File: src/rtl/write_axi4_interface_if.sv
// ----------------------------------------------------------------------------
// write_axi4_interface_if
//   Single-beat AXI4 write bundle (AW, W and B channels) between the FIFO
//   write engine and an AXI4 slave.
//
//   master : drives AW/W payload and valids, drives bready.
//   slave  : drives awready/wready, bvalid/bresp.
// ----------------------------------------------------------------------------
interface write_axi4_interface_if;
  logic        axi_awvalid;
  logic [31:0] axi_awaddr;
  logic        axi_awready;

  logic        axi_wvalid;
  logic [31:0] axi_wdata;
  logic [3:0]  axi_wstrb;
  logic        axi_wlast;
  logic        axi_wready;

  logic        axi_bvalid;
  logic [1:0]  axi_bresp;
  logic        axi_bready;

  modport master (
    output axi_awvalid, axi_awaddr,
    input  axi_awready,
    output axi_wvalid, axi_wdata, axi_wstrb, axi_wlast,
    input  axi_wready,
    input  axi_bvalid, axi_bresp,
    output axi_bready
  );

  modport slave (
    input  axi_awvalid, axi_awaddr,
    output axi_awready,
    input  axi_wvalid, axi_wdata, axi_wstrb, axi_wlast,
    output axi_wready,
    output axi_bvalid, axi_bresp,
    input  axi_bready
  );
endinterface

File: src/rtl/write_axi4_interface.sv
// ----------------------------------------------------------------------------
// write_axi4_interface
//   Moves w_size_data bytes from a read-latency-1 FIFO to AXI4 memory starting
//   at waddr_reg, one 32-bit single-beat burst at a time (AW + W, then wait
//   for B). Sizes that are not a multiple of 4 round up to whole beats.
//
// Ports
//   clk, rst      : rising-edge clock, synchronous active-high reset
//   start_write   : begin a transfer (honoured only when idle)
//   w_size_data   : transfer length in bytes (0 = immediate done)
//   waddr_reg     : destination base byte address
//   write_done    : one-cycle pulse when the transfer finishes
//   write_err     : sticky, set by any non-OKAY write response
//   fifo_empty    : FIFO empty flag
//   ren           : FIFO read enable; data appears on fifo_rdata next cycle
//   fifo_rdata    : FIFO read data
//   axi           : AXI4 AW/W/B channels (master side)
// ----------------------------------------------------------------------------
module write_axi4_interface (
  input  logic                          clk,
  input  logic                          rst,
  input  logic                          start_write,
  input  logic [15:0]                   w_size_data,
  input  logic [31:0]                   waddr_reg,
  output logic                          write_done,
  output logic                          write_err,
  input  logic                          fifo_empty,
  output logic                          ren,
  input  logic [31:0]                   fifo_rdata,
  write_axi4_interface_if.master        axi
);

  typedef enum logic [2:0] {
    W_IDLE  = 3'd0,
    W_FETCH = 3'd1,
    W_LOAD  = 3'd2,
    W_XFER  = 3'd3,
    W_RESP  = 3'd4
  } state_t;

  state_t      state;
  state_t      state_nxt;
  logic [16:0] write_cnt;     // bytes completed; 17 bits so +4 past 65532 cannot wrap
  logic [16:0] cnt_plus4;
  logic        more_beats;
  logic        aw_pend_nxt;   // AW still outstanding after this edge
  logic        w_pend_nxt;    // W still outstanding after this edge
  logic        b_fire;

  assign cnt_plus4   = write_cnt + 17'd4;
  assign more_beats  = cnt_plus4 < {1'b0, w_size_data};
  assign aw_pend_nxt = axi.axi_awvalid & ~axi.axi_awready;
  assign w_pend_nxt  = axi.axi_wvalid & ~axi.axi_wready;
  assign b_fire      = axi.axi_bvalid & axi.axi_bready;

  // Every beat is a complete single-beat burst, so strobe and last simply
  // follow the data valid.
  assign axi.axi_wstrb = {4{axi.axi_wvalid}};
  assign axi.axi_wlast = axi.axi_wvalid;

  // NOTE: state and every register below update with non-blocking assignments
  // so all flops sample pre-edge values regardless of process ordering.
  always_ff @(posedge clk) begin
    if (rst) state <= W_IDLE;
    else     state <= state_nxt;
  end

  // NOTE: every output of this block gets a default before the case so no
  // path leaves a value unassigned, which would otherwise infer a latch.
  always_comb begin
    state_nxt = state;
    ren       = 1'b0;
    case (state)
      W_IDLE:  if (start_write && (w_size_data != 16'd0)) state_nxt = W_FETCH;
      W_FETCH: begin
        // ren is gated by !fifo_empty combinationally, so it can never fire
        // on an empty FIFO and only one word is ever in flight.
        if (!fifo_empty) begin
          ren       = 1'b1;
          state_nxt = W_LOAD;
        end
      end
      W_LOAD:  state_nxt = W_XFER;
      W_XFER:  if (!aw_pend_nxt && !w_pend_nxt) state_nxt = W_RESP;
      W_RESP:  if (b_fire) state_nxt = more_beats ? W_FETCH : W_IDLE;
      default: state_nxt = W_IDLE;
    endcase
  end

  // NOTE: the datapath registers are reset too, because every output must
  // read zero straight after reset, even when it strikes mid-transfer.
  always_ff @(posedge clk) begin
    if (rst) begin
      write_cnt       <= '0;
      write_done      <= 1'b0;
      write_err       <= 1'b0;
      axi.axi_awvalid <= 1'b0;
      axi.axi_awaddr  <= '0;
      axi.axi_wvalid  <= 1'b0;
      axi.axi_wdata   <= '0;
      axi.axi_bready  <= 1'b0;
    end else begin
      write_done <= 1'b0;
      case (state)
        W_IDLE: begin
          write_cnt <= '0;
          if (start_write) begin
            if (w_size_data == 16'd0) write_done <= 1'b1;
            else                      write_err  <= 1'b0;
          end
        end
        W_LOAD: begin
          axi.axi_wdata   <= fifo_rdata;
          axi.axi_awaddr  <= waddr_reg + {15'd0, write_cnt};
          axi.axi_awvalid <= 1'b1;
          axi.axi_wvalid  <= 1'b1;
        end
        W_XFER: begin
          // AW and W retire independently; B is opened once both are gone.
          if (!aw_pend_nxt) axi.axi_awvalid <= 1'b0;
          if (!w_pend_nxt)  axi.axi_wvalid  <= 1'b0;
          if (!aw_pend_nxt && !w_pend_nxt) axi.axi_bready <= 1'b1;
        end
        W_RESP: begin
          if (b_fire) begin
            axi.axi_bready <= 1'b0;
            write_cnt      <= cnt_plus4;
            if (axi.axi_bresp != 2'b00) write_err <= 1'b1;
            if (!more_beats)            write_done <= 1'b1;
          end
        end
        default: ;
      endcase
    end
  end

endmodule

File: src/flat_wrapper.sv
// flat-port wrapper written by rule: the top's interface ports become plain ports
module write_axi4_interface_flat 
  (clk, rst, start_write, w_size_data, waddr_reg, write_done, write_err, fifo_empty, ren, fifo_rdata, axi_axi_awvalid, axi_axi_awaddr, axi_axi_awready, axi_axi_wvalid, axi_axi_wdata, axi_axi_wstrb, axi_axi_wlast, axi_axi_wready, axi_axi_bvalid, axi_axi_bresp, axi_axi_bready);
  write_axi4_interface_if axi_i ();
  input  logic clk;
  input  logic rst;
  input  logic start_write;
  input  logic [15:0] w_size_data;
  input  logic [31:0] waddr_reg;
  output logic write_done;
  output logic write_err;
  input  logic fifo_empty;
  output logic ren;
  input  logic [31:0] fifo_rdata;
  output wire logic [$bits(axi_i.axi_awvalid)-1:0] axi_axi_awvalid;
  output wire logic [$bits(axi_i.axi_awaddr)-1:0] axi_axi_awaddr;
  input wire logic [$bits(axi_i.axi_awready)-1:0] axi_axi_awready;
  output wire logic [$bits(axi_i.axi_wvalid)-1:0] axi_axi_wvalid;
  output wire logic [$bits(axi_i.axi_wdata)-1:0] axi_axi_wdata;
  output wire logic [$bits(axi_i.axi_wstrb)-1:0] axi_axi_wstrb;
  output wire logic [$bits(axi_i.axi_wlast)-1:0] axi_axi_wlast;
  input wire logic [$bits(axi_i.axi_wready)-1:0] axi_axi_wready;
  input wire logic [$bits(axi_i.axi_bvalid)-1:0] axi_axi_bvalid;
  input wire logic [$bits(axi_i.axi_bresp)-1:0] axi_axi_bresp;
  output wire logic [$bits(axi_i.axi_bready)-1:0] axi_axi_bready;
  assign axi_axi_awvalid = axi_i.axi_awvalid;
  assign axi_axi_awaddr = axi_i.axi_awaddr;
  assign axi_i.axi_awready = axi_axi_awready;
  assign axi_axi_wvalid = axi_i.axi_wvalid;
  assign axi_axi_wdata = axi_i.axi_wdata;
  assign axi_axi_wstrb = axi_i.axi_wstrb;
  assign axi_axi_wlast = axi_i.axi_wlast;
  assign axi_i.axi_wready = axi_axi_wready;
  assign axi_i.axi_bvalid = axi_axi_bvalid;
  assign axi_i.axi_bresp = axi_axi_bresp;
  assign axi_axi_bready = axi_i.axi_bready;
  write_axi4_interface u_core (.clk(clk), .rst(rst), .start_write(start_write), .w_size_data(w_size_data), .waddr_reg(waddr_reg), .write_done(write_done), .write_err(write_err), .fifo_empty(fifo_empty), .ren(ren), .fifo_rdata(fifo_rdata), .axi(axi_i));
endmodule
File: config.mk
export PLATFORM = ihp-sg13g2
export DESIGN_NAME = write_axi4_interface_flat
export DESIGN_NICKNAME = d
export VERILOG_FILES = /design/src/rtl/write_axi4_interface_if.sv /design/src/rtl/write_axi4_interface.sv /design/src/flat_wrapper.sv
export SDC_FILE = /design/constraint.sdc
export NUM_CORES = 1
export LEC_CHECK = 0
export BUFFER_PORTS_ARGS = -buffer_cell sg13g2_buf_2
export CAP_MARGIN = 20
export CORE_ASPECT_RATIO = 2
export CORE_MARGIN = 30
export CORE_UTILIZATION = 35
export CTS_CLUSTER_DIAMETER = 150
export CTS_CLUSTER_SIZE = 5
export DETAILED_ROUTE_END_ITERATION = 10
export PLACE_DENSITY_LB_ADDON = 0.2
export SYNTH_ARGS = -nofsm -noshare
export SYNTH_HDL_FRONTEND = slang
export SYNTH_SLANG_ARGS = --single-unit
export TNS_END_PERCENT = 5
File: constraint.sdc
create_clock -name clk -period 1.8 [get_ports clk]
set_input_delay 0.09 -clock clk [delete_from_list [all_inputs] [get_ports clk]]
set_output_delay 0.09 -clock clk [all_outputs]
set_load 0.02 [all_outputs]
==> summary.txt, run 1 <==
Synthesis
  – Sequential fraction of the synthesis area: approximately two fifths
  – Mux share of post-synthesis cell area: 0.514%
  – Synth cell types: 40
  – Largest family of logic cells by synthesized area: simple AND/OR/NAND/NOR gates
  – Top_reg_cell synth: dfrbpq_1
  – Compound-Gate Fraction of Synth Area: about 18%
  – Post-Syn Instances: about 770
  – Xor/xnor cell area share of the yosys netlist: under 10%
  – Post-synthesis simple-gate area fraction: a little over a quarter
  – Synthesized cell area: 10,600 sq um
  – Synthesis Warnings: 1
  – Seq cells post-synth: 87
  – Avg Cell Area, Syn: 13.8 sq um

GRT
  – Vias in the first global route: about 6,300
  – Overflow after GRT: 0
  – Largest net degree at the start of global routing: 17
  – First-pass GRT wire length: approximately 42,000 um
  – Total track usage: between 6 and 7%
  – Initial antenna violation count: 0

Clock network
  – Root buf cell: buf_8
  – Reg clk slew, reported paths: ~30 ps
  – CTS tree: built
  – CTS Buf Count: 17
  – Clk sinks: 87
  – Clock latency on the worst-skew pair: approximately 300 ps
  – H-tree levels: 4
  – Maximum buffer depth of the clock tree: 2

STA
  – Post-route minimum period: ~1800 ps
  – Fmax: 0.561 GHz
  – Pins Over Slew Limit: 0
  – RSZ-0062 raised after global routing: true
  – Final WS setup: 18.3 ps
  – Max Clock Skew: between 2 and 3 ps
  – Worst slew margin: 82.2%
  – Tcrit/Tclk final: 99.0%
  – Final Hold Vio Count: 0
  – Setup TNS: 0 ps
  – Count of final setup violators: 0
  – Pins over their fanout limit: 1
  – Actual slew at the worst max-slew pin: about 450 ps

Worst setup path
  – CP Cell Sequence: a22oi_1 -> o21ai_1 -> a221oi_1 -> buf_2 -> o21ai_1 -> o21ai_1 -> a221oi_1 -> nor4_2 -> buf_1 -> o21ai_1 -> and4_1
  – Worst path top cell family by delay: compound AO/OA/AOI/OAI gates
  – Crit Path Max Fanout: 5
  – Worst EP required: 1980 ps
  – Crit path from: u_core.write_cnt[3]$_SDFFE_PP0P_
  – CP arrival: 1960 ps
  – Critical path class: reg -> reg
  – Largest stage delay on the critical path: around 250 ps
  – CP most frequent cell: o21ai_1
  – Reg2Reg Launch Point: u_core.write_cnt[3]$_SDFFE_PP0P_
  – Critical Path Slowest Stage Cell: a221oi_1
  – Crit end category: register
  – Startpoint types: register
  – Buf+Inv Stages, Crit Path: 2

Detailed routing
  – Total Routed Length: 28,200 um
  – Drt drc: 0
  – Vias per cell: 5.45
  – Per-cell routed wire length: approximately 25 um
  – Initial DRT Pass Iterations: 4
  – Number of DRC markers in iteration 0: between 200 and 300
  – Via count: approximately 6,000
  – ANT nets after route: 0

Job
  – Maxcap violations: 0

Final layout
  – Fillers: about 1,900
  – Post-Layout Inst Area: about 14,000 sq um
  – Synth-to-Final Area Change: 34.6%
  – Antenna diodes: 0
  – Final net count: ~1,200
  – Most frequent cells in the layout: buf_2 (181), nand2_1 (120), a21oi_1 (90)
  – Commonest non-fill, non-tap cell in the layout: buf_2
  – Fraction of layout cells with a size suffix above 1: 20.2%

Floorplanning
  – Die Span Y: between 300 and 400 um
  – Core Area: approximately 30,000 sq um
  – Tap cells: 0
  – Die area: 56,000 sq um
  – Std-Cell Rows: 65
  – Initial Util: 35.2%
  – Die Wd: roughly 180 um
  – I/O pins: roughly 160

Hold path
  – Min-delay worst type: in -> reg
  – Hold wc startpoint: waddr_reg[27]

Status
  – Status: finished, violations left
  – Failing checks: fanout limit

Power and ir drop
  – P_leak: ~1100 nW
  – Worst vdd ir: roughly 24 mV
  – Pwr dens: about 440 nW/um^2

Placement
  – GPL Wtd Cong: about 0.58
  – Port Buffers: about 160
  – Post-DP Area: roughly 13,000 sq um
  – Post-DP HPWL: between 20,000 and 25,000 um
  – Dpl ws: -57.3 ps
[per-stage QoR]
stage	std cells	util (%)	total power [mW]	hold slack, ps
6_report	1120	47.4	6.23	32.7
5_1_grt	1120	47.4	6.51	13.4
4_1_cts	1117	47.2	6.29	6.85
3_5_place_dp	1053	42.4	4.20	265
3_3_place_gp	1053	42.4	4.19	262
2_1_floorplan	852	-	3.72	196
[synth_stat cells, drive strengths merged (8+ instances only)]
cell	n	area share (%)
nand2	120	8.2
a21oi	92	7.9
dfrbpq	87	40
nor2	87	6.0
o21ai	64	5.5
buf	63	6.6
inv	36	1.9
nor3	31	2.8
xnor2	27	3.7
a22oi	21	2.2
nand3	21	1.8
and2	17	1.5
a21o	14	1.7
nand4	13	1.3
nand2b	11	0.94
xor2	10	1.4
nor2b	9	0.81
nor4	9	1.2
a221oi	8	1.1
[registers in the layout, summed over array words and instances, names as in the netlist]
signal	count
u_core.axi.axi_awaddr	32
u_core.axi.axi_awvalid	1
u_core.axi.axi_bready	1
u_core.axi.axi_wdata	32
u_core.axi.axi_wlast	1
u_core.state	3
u_core.write_cnt	15
u_core.write_done	1
u_core.write_err	1
[worst min-delay path, stage by stage]
cell and delay, ps:
buf_2 70, xnor2_1 80, a21oi_1 50
[final timing paths]
path | to | slack, ps | depth (start not counted)
max reg2reg | u_core.axi.axi_awaddr[16]$_SDFFE_PP0P_ | 20 | 11
max | u_core.axi.axi_awaddr[16]$_SDFFE_PP0P_ | 20 | 11
min reg2reg | u_core.axi.axi_awaddr[17]$_SDFFE_PP0P_ | 290 | 2
min | u_core.axi.axi_awaddr[27]$_SDFFE_PP0P_ | 30 | 3
[layer usage]
metal | up-vias | track usage, % | routed length [um]
Metal5 | - | 0 | 12
Metal3 | 95 | 12.2 | 14300
Metal4 | 2 | 0.0789 | 699
Metal1 | 3283 | - | -
Metal2 | 2723 | 14.8 | 13200
[area by class of cell]
cell class	count	area [sq um]	share of cell area [%]
tie	87	631	4.43
clock inverter	9	49.0	0.344
clock buffer	17	749	5.26
timing repair buffer	306	2890	20.3
inverter	36	200	1.40
multi-input combinational	578	5460	38.3
sequential	87	4270	30.0
[power by group]
part / switching, mW / internal, mW / total [mW]
clock network: 0.667 / 1.34 / 2.01
registers: 0.0878 / 2.94 / 3.03
logic: 0.731 / 0.459 / 1.19
total: 1.49 / 4.74 / 6.23
[kinds of logic (layout without fill, tap and decap cells)]
family / count (synthesis) / in the layout
and+or+nand+nor: 339 / 339
other: 1 / 87
AOI/OAI and AO/OA: 199 / 199
DFF: 87 / 87
xor gates and xnor gates: 37 / 37
muxes: 3 / 3
buffers and inverters: 100 / 368
[timing repair]
item | 4_1_cts | 5_1_grt
pin swaps | 9 | 16
hold endpoints to repair | 34 | 0
setup buffers | 4 | 3
hold buffers | 34 | 0
setup endpoints to repair | 2 | 17
resized for setup | 9 | 9
Power figures use the tool's default switching activity.
==> inputs of run 2 (changes only) <==
PLACE_DENSITY = 0.66   (was default)
PLACE_DENSITY_LB_ADDON = default   (was 0.2)
==> run 2 against run 1 <==
The run ends with fanout limit, setup timing unresolved. Routed wire length is 0.22% higher. Global-route usage hardly changed. Critical path depth is 1 higher. Sequential share of layout area is 0.075 points lower. Combinational power hardly changed.
==> summary.txt, run 2 (synthesized netlist as in run 1, its figures left out) <==
GRT
  – Vias in the first global route: 6,220 (-1.3%)
  – Total track usage: 6.72% (+0.012 points)
  – Initial antenna violation count: 0 (unchanged)
  – First-pass GRT wire length: 42,200 um (about the same)
  – Overflow after GRT: 0 (unchanged)
  – Largest net degree at the start of global routing: 17 (unchanged)

STA
  – Actual slew at the worst max-slew pin: 413 ps (-32.7 ps)
  – Fmax: 0.550 GHz (-2.0%)
  – Max Clock Skew: 7.61 ps (+4.84 ps)
  – Pins over their fanout limit: 1 (unchanged)
  – Tcrit/Tclk final: 101% (+2.1 points)
  – Pins Over Slew Limit: 0 (unchanged)
  – Final Hold Vio Count: 0 (unchanged)
  – Post-route minimum period: 1820 ps (+36.9 ps)
  – Count of final setup violators: 2 (+2)
  – Worst slew margin: 83.5% (+1.3 points)
  – RSZ-0062 raised after global routing: true
  – Final WS setup: -18.6 ps (-36.9 ps)

Placement
  – Dpl ws: -65.8 ps (-8.48 ps)
  – GPL Wtd Cong: 0.583 (+0.28%)
  – Port Buffers: 163 (unchanged)
  – Placed Cells incl. Taps: 1,045 (-0.76%)
  – Post-DP HPWL: 22,500 um (-1.2%)

Detailed routing
  – Via count: 6,249 (+2.4%)
  – Metal2 WL: 13,100 um (-0.73%)
  – Number of DRC markers in iteration 0: 257 (-5.5%)
  – Total Routed Length: 28,300 um (+0.22%)
  – Metal4 routed WL: 916 um (+31%)
  – Vias per cell: 5.61 (+2.9%)
  – Drt drc: 0 (unchanged)
  – Metal3 WL: 14,300 um (-0.31%)
  – Per-cell routed wire length: 25.4 um (+0.76%)
  – Highest routed layer: Metal4
  – ANT nets after route: 0 (unchanged)
  – Initial DRT Pass Iterations: 6 (+2)

Clock network
  – Clock latency on the worst-skew pair: 300 ps (about the same)
  – CTS Buf Count: 17 (unchanged)
  – Root buf cell: buf_8
  – H-tree levels: 4 (unchanged)
  – Reg clk slew, reported paths: 30 ps (about the same)
  – Maximum buffer depth of the clock tree: 2 (unchanged)
  – Clk sinks: 87 (unchanged)
  – CTS tree: built

Hold path
  – Hold wc startpoint: waddr_reg[20]
  – Worst Hold Depth: 3 (unchanged)
  – Min-delay worst type: in -> reg
  – Worst Hold Endpoint: u_core.axi.axi_awaddr[20]$_SDFFE_PP0P_

Power and ir drop
  – Sequential Power Share: 48.6% (about the same)
  – Sw Ratio: 23.7% (-0.10 points)
  – Worst vdd ir: 15.1 mV (-38%)
  – NetSw: 1.48 mW (-0.44%)
  – P_leak: 1060 nW (+1.1%)
  – Clk pwr share: 32.1% (-0.2 points)
  – Total internal power: 4.75 mW (+0.11%)
  – Combinational group share of total power: 19.3% (+0.2 points)
  – Pwr dens: 436 nW/um^2 (-0.18%)

Final layout
  – Largest regs: u_core.axi.axi_awaddr: 32 flops, u_core.axi.axi_wdata: 32 flops, u_core.write_cnt: 15 flops
  – Antenna diodes: 0 (unchanged)
  – Most frequent cells in the layout: buf_2 (171), nand2_1 (119), a21oi_1 (90)
  – Commonest non-fill, non-tap cell in the layout: buf_2
  – Final net count: 1,196 (-0.50%)
  – Fillers: 1,828 (-3.9%)
  – Non-Filler Instances: 1,114 (-0.54%)
  – Synth-to-Final Area Change: 34.8%
  – Final Util: 47.5% (+0.078 points)
  – Fraction of layout cells with a size suffix above 1: 19.7% (-0.43 points)

Floorplanning
  – Die Wd: 183 um (unchanged)
  – Tap cells: 0 (unchanged)
  – Die Span Y: 306 um (unchanged)
  – I/O pins: 164 (unchanged)
  – Core Area: 30,100 sq um (unchanged)
  – Std-Cell Rows: 65 (unchanged)
  – Die area: 56,000 sq um (unchanged)
  – Initial Util: 35.2% (unchanged)

Status
  – Status: finished, violations left
  – Failing checks: fanout limit, setup timing

Worst setup path
  – Crit Path Max Fanout: 6 (+1)
  – Reg2Reg Launch Point: u_core.write_cnt[4]$_SDFFE_PP0P_
  – Critical path class: reg -> reg
  – CP arrival: 1990 ps (+30 ps)
  – Crit end category: register
  – RR Endpoint: u_core.axi.axi_awaddr[24]$_SDFFE_PP0P_
  – R2R setup slack: -20 ps (-40 ps)
  – Worst EP required: 1980 ps (about the same)
  – Startpoint types: register
  – Depth of the most critical reg-to-reg path: 12 (+1)

Job
  – Maxcap violations: 0 (unchanged)
==> run 2: power by group through the flow <==
stage / sequential [mW] / combinational, mW / clock, mW
3_3_place_gp: 3.05 / 1.14 / 0
3_5_place_dp: 3.05 / 1.15 / 0
4_1_cts: 3.03 / 1.21 / 2.04
5_1_grt: 3.05 / 1.34 / 2.12
2_1_floorplan: 3.15 / 0.561 / 0
6_report: 3.03 / 1.20 / 2.00
==> run 2: layout make-up <==
class / count / area, sq um / area share [%]
inverters: 36 / 200 / 1.40
clock inverters: 9 / 49.0 / 0.343
repair buffers: 300 / 2920 / 20.4
flip-flops and latches: 87 / 4270 / 29.9
multi-input cells: 578 / 5460 / 38.2
tie cells: 87 / 631 / 4.42
clock buffers: 17 / 749 / 5.25
==> run 2: worst max-delay path by stage <==
stage	slack, ps	endpoint	start	cells after the start
after floorplan	70	u_core.axi.axi_awaddr[16]$_SDFFE_PP0P_	u_core.write_cnt[2]$_SDFFE_PP0P_	12
after global placement	-6	u_core.write_done$_SDFF_PP0_	u_core.write_cnt[3]$_SDFFE_PP0P_	11
after detailed placement	-70	u_core.write_done$_SDFF_PP0_	u_core.write_cnt[3]$_SDFFE_PP0P_	11
after CTS	5	u_core.axi.axi_awaddr[31]$_SDFFE_PP0P_	u_core.write_cnt[3]$_SDFFE_PP0P_	10
after global routing	-140	u_core.axi.axi_awaddr[25]$_SDFFE_PP0P_	u_core.write_cnt[4]$_SDFFE_PP0P_	12
final	-20	u_core.axi.axi_awaddr[24]$_SDFFE_PP0P_	u_core.write_cnt[4]$_SDFFE_PP0P_	12
==> run 2: routing by layer <==
metal   GRT usage [%]  vias to the layer above
Metal5              0                        -
Metal4         0.0552                        0
Metal3           11.9                      147
Metal2           15.2                     2832
Metal1              -                     3270
==> run 2: metrics by stage <==
stage	cell area, sq um	hold WS (ps)	power [mW]	setup TNS, ps
after floorplan	11200	196	3.72	0
after global placement	12700	261	4.18	-5.70
after detailed placement	12700	267	4.21	-94.6
after CTS	14200	4.41	6.28	0
after global routing	14300	9.36	6.50	-1130
final	14300	34.6	6.23	-20.5
==> run 2: critical path, stage by stage, from the launching register on <==
cell      delay (ps)
dfrbpq_2         190
buf_1            120
o21ai_1          110
nor3_2           110
a221oi_1          60
buf_2            120
o21ai_1          130
o21ai_1          130
a21o_2           200
buf_8            100
nor4_2           210
xnor2_1          140
a21oi_1           70
==> run 2: repair_timing <==
action	4_1_cts	5_1_grt
endpoints found under the hold margin	35	0
endpoints found under the setup margin	5	25
resized for setup	13	9
gates cloned	0	0
pin swaps	9	19
setup buffers	1	7
hold buffers	35	0
